**src/rtl/wr_ptr_sync_level.sv**
```systemverilog
// Write-domain read-pointer synchronizer with fill level, almost-full and sticky overflow.
// Optional saturating overflow event counter on w_ovf_cnt_o when WR_OVF_CNT_EN is defined.
module wr_ptr_sync_level #(
    parameter int ADD_WIDTH   = 9,
    parameter int SYNC_STAGES = 2
) (
    input  logic                 w_clk_i,
    input  logic                 rst_n_i,
    input  logic [ADD_WIDTH:0]   r_g_addr_async_i,
    input  logic [ADD_WIDTH:0]   w_addr_bin_i,
    input  logic                 w_req_i,
    input  logic                 w_full_i,
    input  logic [ADD_WIDTH:0]   af_thresh_i,
    input  logic                 w_ovf_clr_i,
    output logic [ADD_WIDTH:0]   r_g_addr_sync_o,
    output logic [ADD_WIDTH:0]   w_level_o,
    output logic                 w_almost_full_o,
`ifdef WR_OVF_CNT_EN
    output logic [15:0]          w_ovf_cnt_o,
`endif
    output logic                 w_overflow_o
);

    logic [SYNC_STAGES-1:0][ADD_WIDTH:0] sync_q;
    logic [ADD_WIDTH:0]                  r_bin;
    logic [ADD_WIDTH:0]                  level_d, level_q;
    logic                                af_d, af_q;
    logic                                ovf_d, ovf_q;
    logic                                ovf_ev;

    // Only the Gray value crosses domains; the chain has no logic between stages.
    always_ff @(posedge w_clk_i or negedge rst_n_i) begin
        if (!rst_n_i) begin
            sync_q <= '0;
        end else begin
            sync_q[0] <= r_g_addr_async_i;
            for (int s = 1; s < SYNC_STAGES; s++) sync_q[s] <= sync_q[s-1];
        end
    end

    assign r_g_addr_sync_o = sync_q[SYNC_STAGES-1];

    // Binary bit i is the XOR of all Gray bits at or above i.
    for (genvar i = 0; i <= ADD_WIDTH; i++) begin : g_g2b
        assign r_bin[i] = ^r_g_addr_sync_o[ADD_WIDTH:i];
    end

    assign ovf_ev = w_req_i && w_full_i;

    always_comb begin
        level_d = w_addr_bin_i - r_bin;
        af_d    = (level_d >= af_thresh_i);
        ovf_d   = ovf_q;
        if (w_ovf_clr_i) ovf_d = 1'b0;
        if (ovf_ev)      ovf_d = 1'b1;
    end

    always_ff @(posedge w_clk_i or negedge rst_n_i) begin
        if (!rst_n_i) begin
            level_q <= '0;
            af_q    <= 1'b0;
            ovf_q   <= 1'b0;
        end else begin
            level_q <= level_d;
            af_q    <= af_d;
            ovf_q   <= ovf_d;
        end
    end

    assign w_level_o       = level_q;
    assign w_almost_full_o = af_q;
    assign w_overflow_o    = ovf_q;

`ifdef WR_OVF_CNT_EN
    logic [15:0] cnt_d, cnt_q;

    // A clear coinciding with an event counts that event.
    always_comb begin
        cnt_d = cnt_q;
        if (w_ovf_clr_i)
            cnt_d = ovf_ev ? 16'd1 : 16'd0;
        else if (ovf_ev && cnt_q != 16'hFFFF)
            cnt_d = cnt_q + 16'd1;
    end

    always_ff @(posedge w_clk_i or negedge rst_n_i) begin
        if (!rst_n_i) cnt_q <= '0;
        else          cnt_q <= cnt_d;
    end

    assign w_ovf_cnt_o = cnt_q;
`endif

endmodule

```
**config.mk**
```make
export PLATFORM = ihp-sg13g2
export DESIGN_NAME = wr_ptr_sync_level
export DESIGN_NICKNAME = d
export VERILOG_FILES = /design/src/rtl/wr_ptr_sync_level.sv
export SDC_FILE = /design/constraint.sdc
export NUM_CORES = 1
export LEC_CHECK = 0
export BUFFER_PORTS_ARGS = -buffer_cell sg13g2_buf_2
export CORE_ASPECT_RATIO = 1.5
export CORE_UTILIZATION = 30
export CTS_CLUSTER_DIAMETER = 100
export CTS_CLUSTER_SIZE = 7
export DETAILED_ROUTE_END_ITERATION = 6
export GPL_ROUTABILITY_DRIVEN = 0
export MAX_ROUTING_LAYER = Metal4
export PLACE_DENSITY = 0.54
export SLEW_MARGIN = 20
export SYNTH_ARGS = -nofsm -noshare
export SYNTH_HDL_FRONTEND = slang
export SYNTH_SLANG_ARGS = --single-unit
export TNS_END_PERCENT = 50
```
**constraint.sdc**
```tcl
create_clock -name w_clk_i -period 3 [get_ports w_clk_i]
set_input_delay 0.15 -clock w_clk_i [delete_from_list [all_inputs] [get_ports w_clk_i]]
set_output_delay 0.15 -clock w_clk_i [all_outputs]
set_load 0.005 [all_outputs]
```
After elaboration in Yosys (flattened, before gate mapping)
Index checks and enable logic that the tools add are counted.
{ "totals": {"reg_bits": 32, "word_cells": 20, "in_bits": 35, "output_inout_bits": 22} }
{ "classes": {"addsub": 1, "muxes": 2, "magnitude_cmp": 1, "reduce_logical": 11} }
{ "op_table": {"columns": ["op", "n"], "rows": [
  ["10-bit >= comparator", 1],
  ["10-bit XOR reduction", 1],
  ["10-bit subtractor", 1],
  ["9-bit XOR reduction", 1],
  ["8-bit XOR reduction", 1],
  ["7-bit XOR reduction", 1],
  ["6-bit XOR reduction", 1],
  ["5-bit XOR reduction", 1],
  ["4-bit XOR reduction", 1],
  ["3-bit XOR reduction", 1],
  ["1-bit two-way mux", 2],
  ["2-bit nonzero test", 1],
  ["2-bit XOR reduction", 1],
  ["1-bit logical AND", 1]
]} }

Longest topological paths before layout
Gate-level depths: netlist (run 1).
{ "depth": {"word_depth": 3, "mapped_depth": 15, "ltp_nobuf": 12} }

Worst setup path before layout (run 1)
OpenSTA, ideal clock, no wires.
{ "synth_path": {"kind": "reg-to-reg", "startpoint": "reg sync_q, in the netlist r_g_addr_sync_o[7]", "endpoint": "reg af_q, in the netlist w_almost_full_o", "arrival_ns": 2.424, "synth_period_minus_slack_ns": 2.556, "path_buffers": 2, "stages_incl_launch_ff": 15, "setup_time_ns": 0.132, "required_ns": 2.868, "path_slack_ns": 0.444, "path_cell_list": "dfrbpq_1 > xor2_1 > xor2_1 > xnor2_1 > xor2_1 > a221oi_1 > buf_4 > nand3_1 > a21o_1 > buf_4 > nor3_1 > o21ai_1 > a21o_1 > a22oi_1 > nand4_1"} }
{ "synth_between": {"elab_chain_len": 3, "elab_cells_between_ends": 10, "cone_classes": "add/sub: 1; order compare: 1; reduce/logical: 8"} }
{ "synth_lines": {"columns": ["item", "line", "source"], "rows": [
  ["start, declared", "24", "logic [SYNC_STAGES-1:0][ADD_WIDTH:0] sync_q;"],
  ["10-bit XOR reduction, or another cell as far along", "45", "assign r_bin[i] = ^r_g_addr_sync_o[ADD_WIDTH:i];"],
  ["10-bit subtractor (*)", "51", "level_d = w_addr_bin_i - r_bin;"],
  ["10-bit >= comparator (*)", "52", "af_d = (level_d >= af_thresh_i);"],
  ["via af_d", "27", "logic af_d, af_q;"],
  ["end signal, assigned", "61", "af_q <= 1'b0;"],
  ["end signal, assigned", "65", "af_q <= af_d;"],
  ["end, declared", "27", null]
]} }
Mark *: on every way through the listed nets, which the timed path passes. The rest lies on a longest branch.
A chain may end at the register's enable or synchronous reset.

Worst setup path in the final report (run 1)
{ "layout_path": {"startpoint": "reg sync_q, in the netlist r_g_addr_sync_o[7]", "endpoint": "reg af_q, in the netlist w_almost_full_o"} }
{ "layout_between": {"elab_chain_len": 3, "elab_cells_between_ends": 10, "cone_classes": "add/sub: 1; order compare: 1; reduce/logical: 8"} }
{ "layout_lines": {"columns": ["item", "line", "source"], "rows": [
  ["10-bit XOR reduction, or another cell as far along", "45", null],
  ["10-bit subtractor (*)", "51", null],
  ["via level_d[9]", "26", "logic [ADD_WIDTH:0] level_d, level_q;"],
  ["10-bit >= comparator (*)", "52", null],
  ["via af_d", "27", null]
]} }
Marks and branches as above.

==> results of run 1 <==
## repair_timing
| action | in CTS | in global routing |
|---|---|---|
| setup endpoints to repair | 0 | 2 |
| resized for setup | 0 | 0 |
| setup buffers | 0 | 5 |
| hold endpoints to repair | 0 | 0 |
## synth_stat cells (3+ instances only)
cell type	instances	area (µm²)
dfrbpq_1	32	1570
nand2_1	24	174
nand3_1	24	218
a21oi_1	23	209
buf_1	20	145
nand4_1	20	218
inv_1	18	98.0
xnor2_1	17	247
nor2_1	15	109
nor3_1	12	109
o21ai_1	11	99.8
nor4_1	10	109
xor2_1	10	145
a21o_1	8	102
a221oi_1	8	116
a22oi_1	8	86.8
and2_1	6	54.4
buf_4	4	58.1
nor2b_1	4	36.3
or2_1	4	36.3
and4_1	3	43.5
## through the flow
stage	cell area (µm²)	total power [W]	hold slack, ns
final	4950	0.00140	0.0645
after global routing	4950	0.00149	0.0417
after CTS	4920	0.00141	0.0554
after detailed placement	4700	0.00106	0.184
after global placement	4700	0.00105	0.184
after floorplan	4320	0.000938	0.182
## worst register-to-register path, stage by stage (launching register included)
cell and delay [ns]:
dfrbpq_1 0.27, xor2_1 0.20, xor2_1 0.17, xnor2_1 0.27
xor2_1 0.18, o21ai_1 0.27, nand3_1 0.25, a21o_1 0.26
nor4_2 0.16, nor4_2 0.08, xnor2_1 0.15, a22oi_1 0.12
nand4_1 0.12
## kinds of logic (layout without fill, tap and decap cells)
kind of cell / Yosys count / in the layout / synth area share, %
and+or+nand+nor: 136 / 136 / 30.0
buffers and inverters: 45 / 107 / 8.28
AOI/OAI and AO/OA: 59 / 59 / 14.5
muxes: 4 / 4 / 1.77
xor gates and xnor gates: 27 / 27 / 9.08
DFF: 32 / 32 / 36.3
## state kept, by name (all words and copies together), names as in the netlist
register	flops
w_level_o	10
sync_q	10
r_g_addr_sync_o	10
w_overflow_o	1
w_almost_full_o	1
## per-layer routing
layer / global-route usage [%] / vias up
Metal5: - / -
Metal1: - / 1229
Metal3: 7.68 / 37
Metal4: 0 / 0
Metal2: 14.2 / 1014
## power groups by stage
stage               registers [W]  clock network [W]  logic, W
finish                   0.000670           0.000343  0.000384
global route             0.000675           0.000376  0.000434
CTS                      0.000671           0.000353  0.000382
detailed placement       0.000675                  0  0.000381
global placement         0.000674                  0  0.000376
floorplan                0.000675                  0  0.000263
## worst max-delay path by stage
stage,endpoint,slack [ns],depth (start not counted)
3_3_place_gp,w_almost_full_o$_DFF_PN0_,0.29,12
6_report,w_almost_full_o$_DFF_PN0_,0.37,12
4_1_cts,w_almost_full_o$_DFF_PN0_,0.18,12
2_1_floorplan,w_almost_full_o$_DFF_PN0_,0.44,14
3_5_place_dp,w_almost_full_o$_DFF_PN0_,0.19,12
5_1_grt,w_almost_full_o$_DFF_PN0_,-0.002,13
## cell usage in the layout, fill, tap and decap left out, drive strengths merged
master / count
buf: 89
dfrbpq: 32
nand2: 24
nand3: 24
a21oi: 24
nand4: 20
inv: 18
xnor2: 17
nor2: 15
nor3: 12
nor4: 12
o21ai: 11
xor2: 10
a221oi: 8
a21o: 8
a22oi: 8
and2: 7
nor2b: 6
or2: 4
mux2: 4
and4: 3
nand2b: 2
or3: 2
and3: 2
nand3b: 2
or4: 1
## layout make-up
| cell class | instances | area (µm²) |
|---|---|---|
| Fill cell | 948 | 9040 |
| Multi-Input combinational cell | 226 | 2390 |
| Sequential cell | 32 | 1570 |
| Timing Repair Buffer | 80 | 684 |
| Clock buffer | 9 | 212 |
| Inverter | 18 | 98.0 |
==> results.py, run 1 <==
metrics = {
    "yosys": {
        "synth.distinct_cells": 34,
        "synth_nets": 338,
        "synth.avg_cell_area_um2": 14.2,
        "syn-cell-area_mm2": 0.00432,
        "ys_ff_latch": 32,
        "yosys_warnings": 1,
        "ys.flop_type": "dfrbpq_1",
        "ys_seq_area_share_pct": 36.3,
        "syn_inst": 303,
    },
    "global_route": {
        "track_usage_pct": 7.31,
        "grt_pass1_wl_um": 14300,
        "overflow": 0,
        "antenna_found_initial": 0,
        "first_global_vias": 2290,
        "grt_max_degree": 9,
    },
    "floorplanning": {
        "die_area_mm2": 0.0242,
        "die_w_um": 133,
        "rows": 38,
        "io_pins": 57,
        "core_mm2": 0.0140,
        "initial_core_util_pct": 30.8,
        "die_h_um": 182,
        "n_tap_cell": 0,
    },
    "sta": {
        "report.final.slew_viol_count": 0,
        "finalSetupViolCount": 0,
        "fmax_ghz": 0.380,
        "maxSlewHeadroom_pct": 83.1,
        "finalCritPeriodShare_pct": 87.8,
        "fanout_violations": 0,
        "final-hold-violation-count": 0,
        "finalWorstSetupSlack_ns": 0.367,
        "fin_skew_ns": 0.00478,
        "post-route-min-period_ns": 2.63,
        "tightest_slew_ns": 0.424,
        "finalSetupTns_ns": 0,
    },
    "power_and_ir_drop": {
        "internal_power_w": 0.00104,
        "p_sw_share_pct": 25.2,
        "pwr-share-seq_pct": 48.0,
        "clock_power_share_pct": 24.5,
        "powerDensity_mw_per_mm2": 282,
        "p_sw_w": 0.000352,
        "comb_power_share_pct": 27.5,
        "leakagePower_nw": 582,
        "ir_worst_vdd_mv": 2.51,
    },
    "clocking": {
        "clkTransAtPathRegs_ns": 0.03,
        "clk_latency_ns": 0.17,
        "cts-root-buf": "buf_8",
        "htree_levels": 3,
        "cts_sinks": 32,
        "cts_tree": "built",
        "clockBufferDepth": 2,
        "cts_made_buffers": 9,
        "cts-hold-fix-buffers": 0,
    },
    "layout": {
        "area_growth_pct": 14.8,
        "nets": 402,
        "post-route-util_pct": 35.4,
        "drive_above_1_share_pct": 20.3,
        "antennaDiodeCount": 0,
        "fin_cells": 365,
    },
    "routing": {
        "ant_nets": 0,
        "highest_layer": "Metal4",
        "drt-total-wl_um": 8720,
        "drt_iter0_markers": 130,
        "drc": 0,
        "metal2_length_um": 4780,
        "routed_via_density": 6.25,
        "via_count": 2280,
        "drt_pass1_iterations": 4,
        "wire_per_inst_um": 23.9,
        "wl_metal4_um": 159,
        "dr_wl_metal3_um": 3780,
    },
    "placement": {
        "numPlacedInstances": 351,
        "port_buffers": 56,
        "place_ws_ns": 0.186,
        "dp_hpwl_um": 6950,
    },
    "critical_path": {
        "worstPathRequired_ns": 3.04,
        "crit_start": "r_g_addr_sync_o[7]$_DFF_PN0_",
        "slowest_stage": "dfrbpq_1",
        "path_delay_family": "XOR/XNOR gates",
        "crit_arrival_ns": 2.67,
        "worstReg2RegEnd": "w_almost_full_o$_DFF_PN0_",
        "endpoint_kind": "register",
        "rrSetupSlack_ns": 0.37,
        "crit_chain": "xor2_1 -> xor2_1 -> xnor2_1 -> xor2_1 -> o21ai_1 -> nand3_1 -> a21o_1 -> nor4_2 -> nor4_2 -> xnor2_1 -> a22oi_1 -> nand4_1",
        "cpPeakStageDelay_ns": 0.27,
        "cp_max_fo": 8,
        "worst_r2r_path_depth": 12,
        "critical_path_buf_inv_count": 0,
        "crit-reg2reg-launch": "r_g_addr_sync_o[7]$_DFF_PN0_",
        "startpoint_type": "register",
        "cp_common_cell": "xor2_1",
        "path_class": "reg -> reg",
    },
    "hold_path": {
        "hold_class": "in -> reg",
        "min_from": "r_g_addr_async_i[0]",
        "hold_depth": 1,
        "worstHoldEndpoint": "sync_q[0]$_DFF_PN0_",
    },
    "outcome": {
        "status": "finished, final reports clean",
    },
    "run": {
        "max_cap_violations": 0,
    },
}
(Power assumes the default switching activity.)
==> inputs of run 2 (changes only) <==
Settings changed: PLACE_DENSITY 0.54 to default.
==> run 2 against run 1 <==
  * Routed wire length rose by 1.2%
  * Largest cell class unchanged
  * Clock-buffer cell count stayed put
  * Clock skew down 0.0026 ns
  * Combinational power increased by 2%
  * Core utilization rose by 0.22 points
  * First-iteration DRC count up 34%
  * Largest power group unchanged
  * Maximum frequency down 3.5%
  * Final area rose by 0.62%
  * Final cell count increased by 1.1%
  * Setup slack worse by 0.094 ns
  * Critical path depth increased by 2
  * Clock power fell by 1%
==> results.py, run 2 (same netlist as run 1, synthesis figures left out) <==
metrics = {
    "sta": {
        "finalCritPeriodShare_pct": 90.9,
        "maxSlewHeadroom_pct": 84.1,
        "tightest_slew_ns": 0.397,
        "fanout_violations": 0,
        "post-route-min-period_ns": 2.73,
        "rsz0062_at_grt": "false",
        "fin_skew_ns": 0.00221,
        "report.final.slew_viol_count": 0,
        "final-hold-violation-count": 0,
        "finalSetupTns_ns": 0,
        "finalSetupViolCount": 0,
        "fmax_ghz": 0.367,
    },
    "critical_path": {
        "cp.depth": 14,
        "endpoint_kind": "register",
        "path_class": "reg -> reg",
        "cpPeakStageDelay_ns": 0.28,
        "cp_max_fo": 8,
        "crit_arrival_ns": 2.77,
        "crit_chain": "xor2_1 -> xor2_1 -> xnor2_1 -> xor2_1 -> a221oi_1 -> buf_2 -> nand3_1 -> a21oi_2 -> buf_1 -> a22oi_1 -> nand3b_1 -> a21o_1 -> a22oi_1 -> nand4_1",
        "slowest_stage": "xnor2_1",
        "path_delay_family": "XOR/XNOR gates",
        "startpoint_type": "register",
        "cp_common_cell": "xor2_1",
        "worstPathRequired_ns": 3.04,
        "worst_r2r_path_depth": 14,
        "critical_path_buf_inv_count": 2,
    },
    "layout": {
        "nets": 406,
        "antennaDiodeCount": 0,
        "area_growth_pct": 15.5,
        "final_cell_mix": "buf_2 (58), dfrbpq_1 (32), buf_1 (26)",
        "post-route-util_pct": 35.6,
        "drive_above_1_share_pct": 20.3,
        "final_common_cell": "buf_2",
    },
    "routing": {
        "drt-total-wl_um": 8830,
        "routed_via_density": 6.35,
        "ant_nets": 0,
        "drt_pass1_iterations": 4,
        "drc": 0,
        "wire_per_inst_um": 23.9,
        "drt_iter0_markers": 174,
        "via_count": 2342,
    },
    "global_route": {
        "overflow": 0,
        "grt_pass1_wl_um": 14100,
        "antenna_found_initial": 0,
        "track_usage_pct": 7.27,
        "first_global_vias": 2258,
        "grt_max_degree": 9,
    },
    "power_and_ir_drop": {
        "powerDensity_mw_per_mm2": 281,
        "ir_worst_vdd_mv": 2.00,
        "leakagePower_nw": 580,
    },
    "clocking": {
        "cts_made_buffers": 9,
        "clkTransAtPathRegs_ns": 0.03,
        "htree_levels": 3,
        "clockBufferDepth": 2,
        "cts_tree": "built",
        "clk_latency_ns": 0.17,
        "cts-root-buf": "buf_8",
        "cts-hold-fix-buffers": 0,
        "cts_resized": 0,
        "cts_sinks": 32,
        "cts_setup_buffers": 0,
    },
    "floorplanning": {
        "core_mm2": 0.0140,
        "n_tap_cell": 0,
        "initial_core_util_pct": 30.8,
        "io_pins": 57,
        "die_area_mm2": 0.0242,
        "rows": 38,
        "die_h_um": 182,
        "die_w_um": 133,
    },
    "placement": {
        "port_buffers": 56,
        "dp_hpwl_um": 7130,
    },
    "hold_path": {
        "hold_depth": 1,
        "hold_class": "in -> reg",
    },
    "outcome": {
        "status": "finished, final reports clean",
    },
    "run": {
        "max_cap_violations": 0,
    },
}
## run 2: per-stage QoR
step	cells	power (W)	area, µm²	worst slack (ns)	hold WS, ns
after detailed placement	352	0.00105	4710	0.146	0.184
after CTS	361	0.00140	4920	0.122	0.0527
after global placement	352	0.00105	4710	0.304	0.184
final	369	0.00140	4980	0.273	0.0645
after global routing	369	0.00148	4980	0.000974	0.0424
after floorplan	303	0.000938	4320	0.444	0.182
## run 2: cell type report
| class | count | area [µm²] |
|---|---|---|
| Sequential cell | 32 | 1570 |
| Inverter | 18 | 98.0 |
| Fill cell | 952 | 9010 |
| Clock buffer | 9 | 212 |
| Timing Repair Buffer | 84 | 715 |
| Multi-Input combinational cell | 226 | 2390 |
## run 2: power by group
group          switching [W]  total [W]  internal (W)
combinational       0.000219   0.000391      0.000172
sequential         0.0000135   0.000670      0.000656
clock               0.000118   0.000338      0.000219
total               0.000350    0.00140       0.00105
## run 2: routing by layer
metal / part of all wire (%) / GRT usage, % / wire length, µm / vias up
Metal5: 0 / - / 0 / -
Metal4: 2.7 / 0 / 242 / 0
Metal3: 40 / 6.87 / 3570 / 53
Metal2: 57 / 15.1 / 5020 / 1052
Metal1: - / - / - / 1237
## run 2: path summary, 6_finish.rpt
kind	startpoint	to	slack (ns)
worst min-delay path	r_g_addr_async_i[2]	sync_q[2]$_DFF_PN0_	0.06
worst min register to register	sync_q[7]$_DFF_PN0_	r_g_addr_sync_o[7]$_DFF_PN0_	0.19
min in group asynchronous	rst_n_i	sync_q[9]$_DFF_PN0_	0.15
worst max register to register	r_g_addr_sync_o[7]$_DFF_PN0_	w_almost_full_o$_DFF_PN0_	0.27
max in group asynchronous	rst_n_i	r_g_addr_sync_o[0]$_DFF_PN0_	2.11
worst max-delay path	r_g_addr_sync_o[7]$_DFF_PN0_	w_almost_full_o$_DFF_PN0_	0.27
## run 2: worst reg2reg max path: stages, from the launching register on
cell and delay, ns:
dfrbpq_1 0.27, xor2_1 0.21, xor2_1 0.17, xnor2_1 0.28
xor2_1 0.18, a221oi_1 0.22, buf_2 0.15, nand3_1 0.18
a21oi_2 0.17, buf_1 0.15, a22oi_1 0.09, nand3b_1 0.14
a21o_1 0.16, a22oi_1 0.11, nand4_1 0.13
==> inputs of run 3 (changes only) <==
--- a/config.mk
+++ b/config.mk
@@ -14,4 +14,5 @@
 export GPL_ROUTABILITY_DRIVEN = 0
 export MAX_ROUTING_LAYER = Metal4
+export RECOVER_POWER = 25
 export SLEW_MARGIN = 20
 export SYNTH_ARGS = -nofsm -noshare
==> constraint.sdc (replaced) <==
create_clock -name w_clk_i -period 3 [get_ports w_clk_i]
set_input_delay 0 -clock w_clk_i [delete_from_list [all_inputs] [get_ports w_clk_i]]
set_output_delay 0 -clock w_clk_i [all_outputs]
set_load 0.005 [all_outputs]
==> run 3 against run 2 <==
  * Die area stayed put
  * First-iteration DRC count rose by 6.9%
  * Core utilization is 1.3 points higher
  * Non-clock buffer count up 11
  * Maximum frequency about the same
  * Sequential cell count did not move
  * Critical path depth unchanged
  * Register-to-register slack hardly changed
  * Global-route usage increased by 0.11 points
  * Setup slack barely moved
  * Clock power about the same
  * Total power is 0.61% higher
==> results.py, run 3 (same netlist as run 1, synthesis figures left out) <==
metrics = {
    "hold_path": {
        "min_from": "w_req_i",
        "hold_class": "in -> reg",
        "hold_depth": 3,
    },
    "sta": {
        "finalSetupTns_ns": 0,
        "fin_skew_ns": 0.00215,
        "report.final.slew_viol_count": 0,
        "post-route-min-period_ns": 2.73,
        "fmax_ghz": 0.367,
        "hold_ws_ns": 0.0326,
        "tightest_slew_ns": 0.403,
        "final-hold-violation-count": 0,
        "finalCritPeriodShare_pct": 90.9,
        "maxSlewHeadroom_pct": 83.9,
        "finalSetupViolCount": 0,
        "rsz0062_at_grt": "false",
        "fanout_violations": 0,
        "finalWorstSetupSlack_ns": 0.272,
    },
    "power_and_ir_drop": {
        "pwr-share-seq_pct": 47.6,
        "clock_power_share_pct": 24.0,
        "powerDensity_mw_per_mm2": 273,
        "internal_power_w": 0.00106,
        "p_sw_share_pct": 24.9,
        "p_sw_w": 0.000351,
        "leakagePower_nw": 573,
        "ir_worst_vdd_mv": 2.00,
        "comb_power_share_pct": 28.4,
    },
    "layout": {
        "fillers": 939,
        "drive_above_1_share_pct": 19.5,
        "final_cell_mix": "buf_2 (57), dfrbpq_1 (32), buf_1 (27)",
        "nets": 417,
        "area_growth_pct": 19.6,
        "antennaDiodeCount": 0,
        "fin_area_mm2": 0.00516,
        "final_common_cell": "buf_2",
    },
    "routing": {
        "via_count": 2384,
        "routed_via_density": 6.27,
        "drc": 0,
        "wire_per_inst_um": 23.4,
        "ant_nets": 0,
        "drt-total-wl_um": 8910,
        "drt_pass1_iterations": 4,
        "drt_iter0_markers": 186,
    },
    "global_route": {
        "antenna_found_initial": 0,
        "grt_pass1_wl_um": 14300,
        "first_global_vias": 2300,
        "grt_max_degree": 9,
        "overflow": 0,
        "track_usage_pct": 7.38,
    },
    "floorplanning": {
        "rows": 38,
        "n_tap_cell": 0,
        "die_area_mm2": 0.0242,
        "io_pins": 57,
        "initial_core_util_pct": 30.8,
        "core_mm2": 0.0140,
        "die_h_um": 182,
        "die_w_um": 133,
    },
    "run": {
        "max_cap_violations": 0,
    },
    "clocking": {
        "cts-root-buf": "buf_8",
        "htree_levels": 3,
        "clockBufferDepth": 2,
        "clkTransAtPathRegs_ns": 0.03,
        "cts_sinks": 32,
        "cts_made_buffers": 9,
        "clk_latency_ns": 0.17,
        "cts_resized": 0,
        "cts_tree": "built",
    },
    "critical_path": {
        "cp_max_fo": 8,
        "cpPeakStageDelay_ns": 0.28,
        "crit-reg2reg-launch": "r_g_addr_sync_o[7]$_DFF_PN0_",
        "startpoint_type": "register",
        "crit_chain": "xor2_1 -> xor2_1 -> xnor2_1 -> xor2_1 -> a221oi_1 -> buf_2 -> nand3_1 -> a21oi_2 -> buf_1 -> a22oi_1 -> nand3b_1 -> a21o_1 -> a22oi_1 -> nand4_1",
        "slowest_stage": "xnor2_1",
        "crit_start": "r_g_addr_sync_o[7]$_DFF_PN0_",
        "crit_arrival_ns": 2.77,
        "cp_common_cell": "xor2_1",
        "worstPathRequired_ns": 3.04,
        "worst_r2r_path_depth": 14,
        "path_class": "reg -> reg",
        "endpoint_kind": "register",
    },
    "placement": {
        "port_buffers": 56,
        "placed_cell_area_mm2": 0.00471,
        "dp_hpwl_um": 7130,
        "place_ws_ns": 0.146,
    },
    "outcome": {
        "status": "finished, final reports clean",
    },
}
==> run 3: timing repair <==
item | in CTS | in global routing
setup endpoints to repair | 0 | 1
setup buffers | 0 | 8
hold buffers | 11 | 0
hold endpoints to repair | 11 | 0
==> run 3: final timing paths <==
kind / to / slack [ns]
hold reg to reg: r_g_addr_sync_o[7]$_DFF_PN0_ / 0.19
min in group asynchronous: sync_q[9]$_DFF_PN0_ / 0.38
setup reg to reg: w_almost_full_o$_DFF_PN0_ / 0.27
setup / recovery: w_almost_full_o$_DFF_PN0_ / 0.27
max in group asynchronous: r_g_addr_sync_o[0]$_DFF_PN0_ / 1.88
hold / removal: w_overflow_o$_DFFE_PN0P_ / 0.03
==> run 3: routing by layer <==
metal	wire [µm]	vias to the layer above	global-route usage, %
Metal5	0	-	-
Metal1	-	1258	-
Metal3	3560	64	6.90
Metal2	5090	1062	15.4
Metal4	262	0	0
==> run 3: cell type report <==
| type | instances | area, µm² | share of cell area (%) |
|---|---|---|---|
| inverters | 18 | 98.0 | 1.90 |
| multi-input cells | 226 | 2390 | 46.3 |
| repair buffers | 95 | 893 | 17.3 |
| flip-flops and latches | 32 | 1570 | 30.4 |
| clock buffers | 9 | 212 | 4.11 |
==> run 3: power groups by stage <==
stage / sequential [W] / clock, W / combinational [W]
after floorplan: 0.000675 / 0 / 0.000263
after global placement: 0.000673 / 0 / 0.000372
after detailed placement: 0.000674 / 0 / 0.000380
after CTS: 0.000671 / 0.000350 / 0.000390
after global routing: 0.000675 / 0.000369 / 0.000449
final: 0.000670 / 0.000338 / 0.000400
==> run 3: through the flow <==
| stage | instances | util [%] | power [W] |
|---|---|---|---|
| 3_5_place_dp | 352 | 33.7 | 0.00105 |
| 5_1_grt | 380 | 36.9 | 0.00149 |
| 6_report | 380 | 36.9 | 0.00141 |
| 2_1_floorplan | 303 | - | 0.000938 |
| 3_3_place_gp | 352 | 33.7 | 0.00105 |
| 4_1_cts | 372 | 36.5 | 0.00141 |
==> run 3: worst max-delay path, delay by kind of cell (launching register included) <==
kind / cells / cell delay, ns
AO/OA/AOI/OAI: 5 / 0.73
XOR/XNOR: 4 / 0.84
buffers and inverters: 2 / 0.30
flip-flops: 1 / 0.27
AND/OR/NAND/NOR: 3 / 0.45
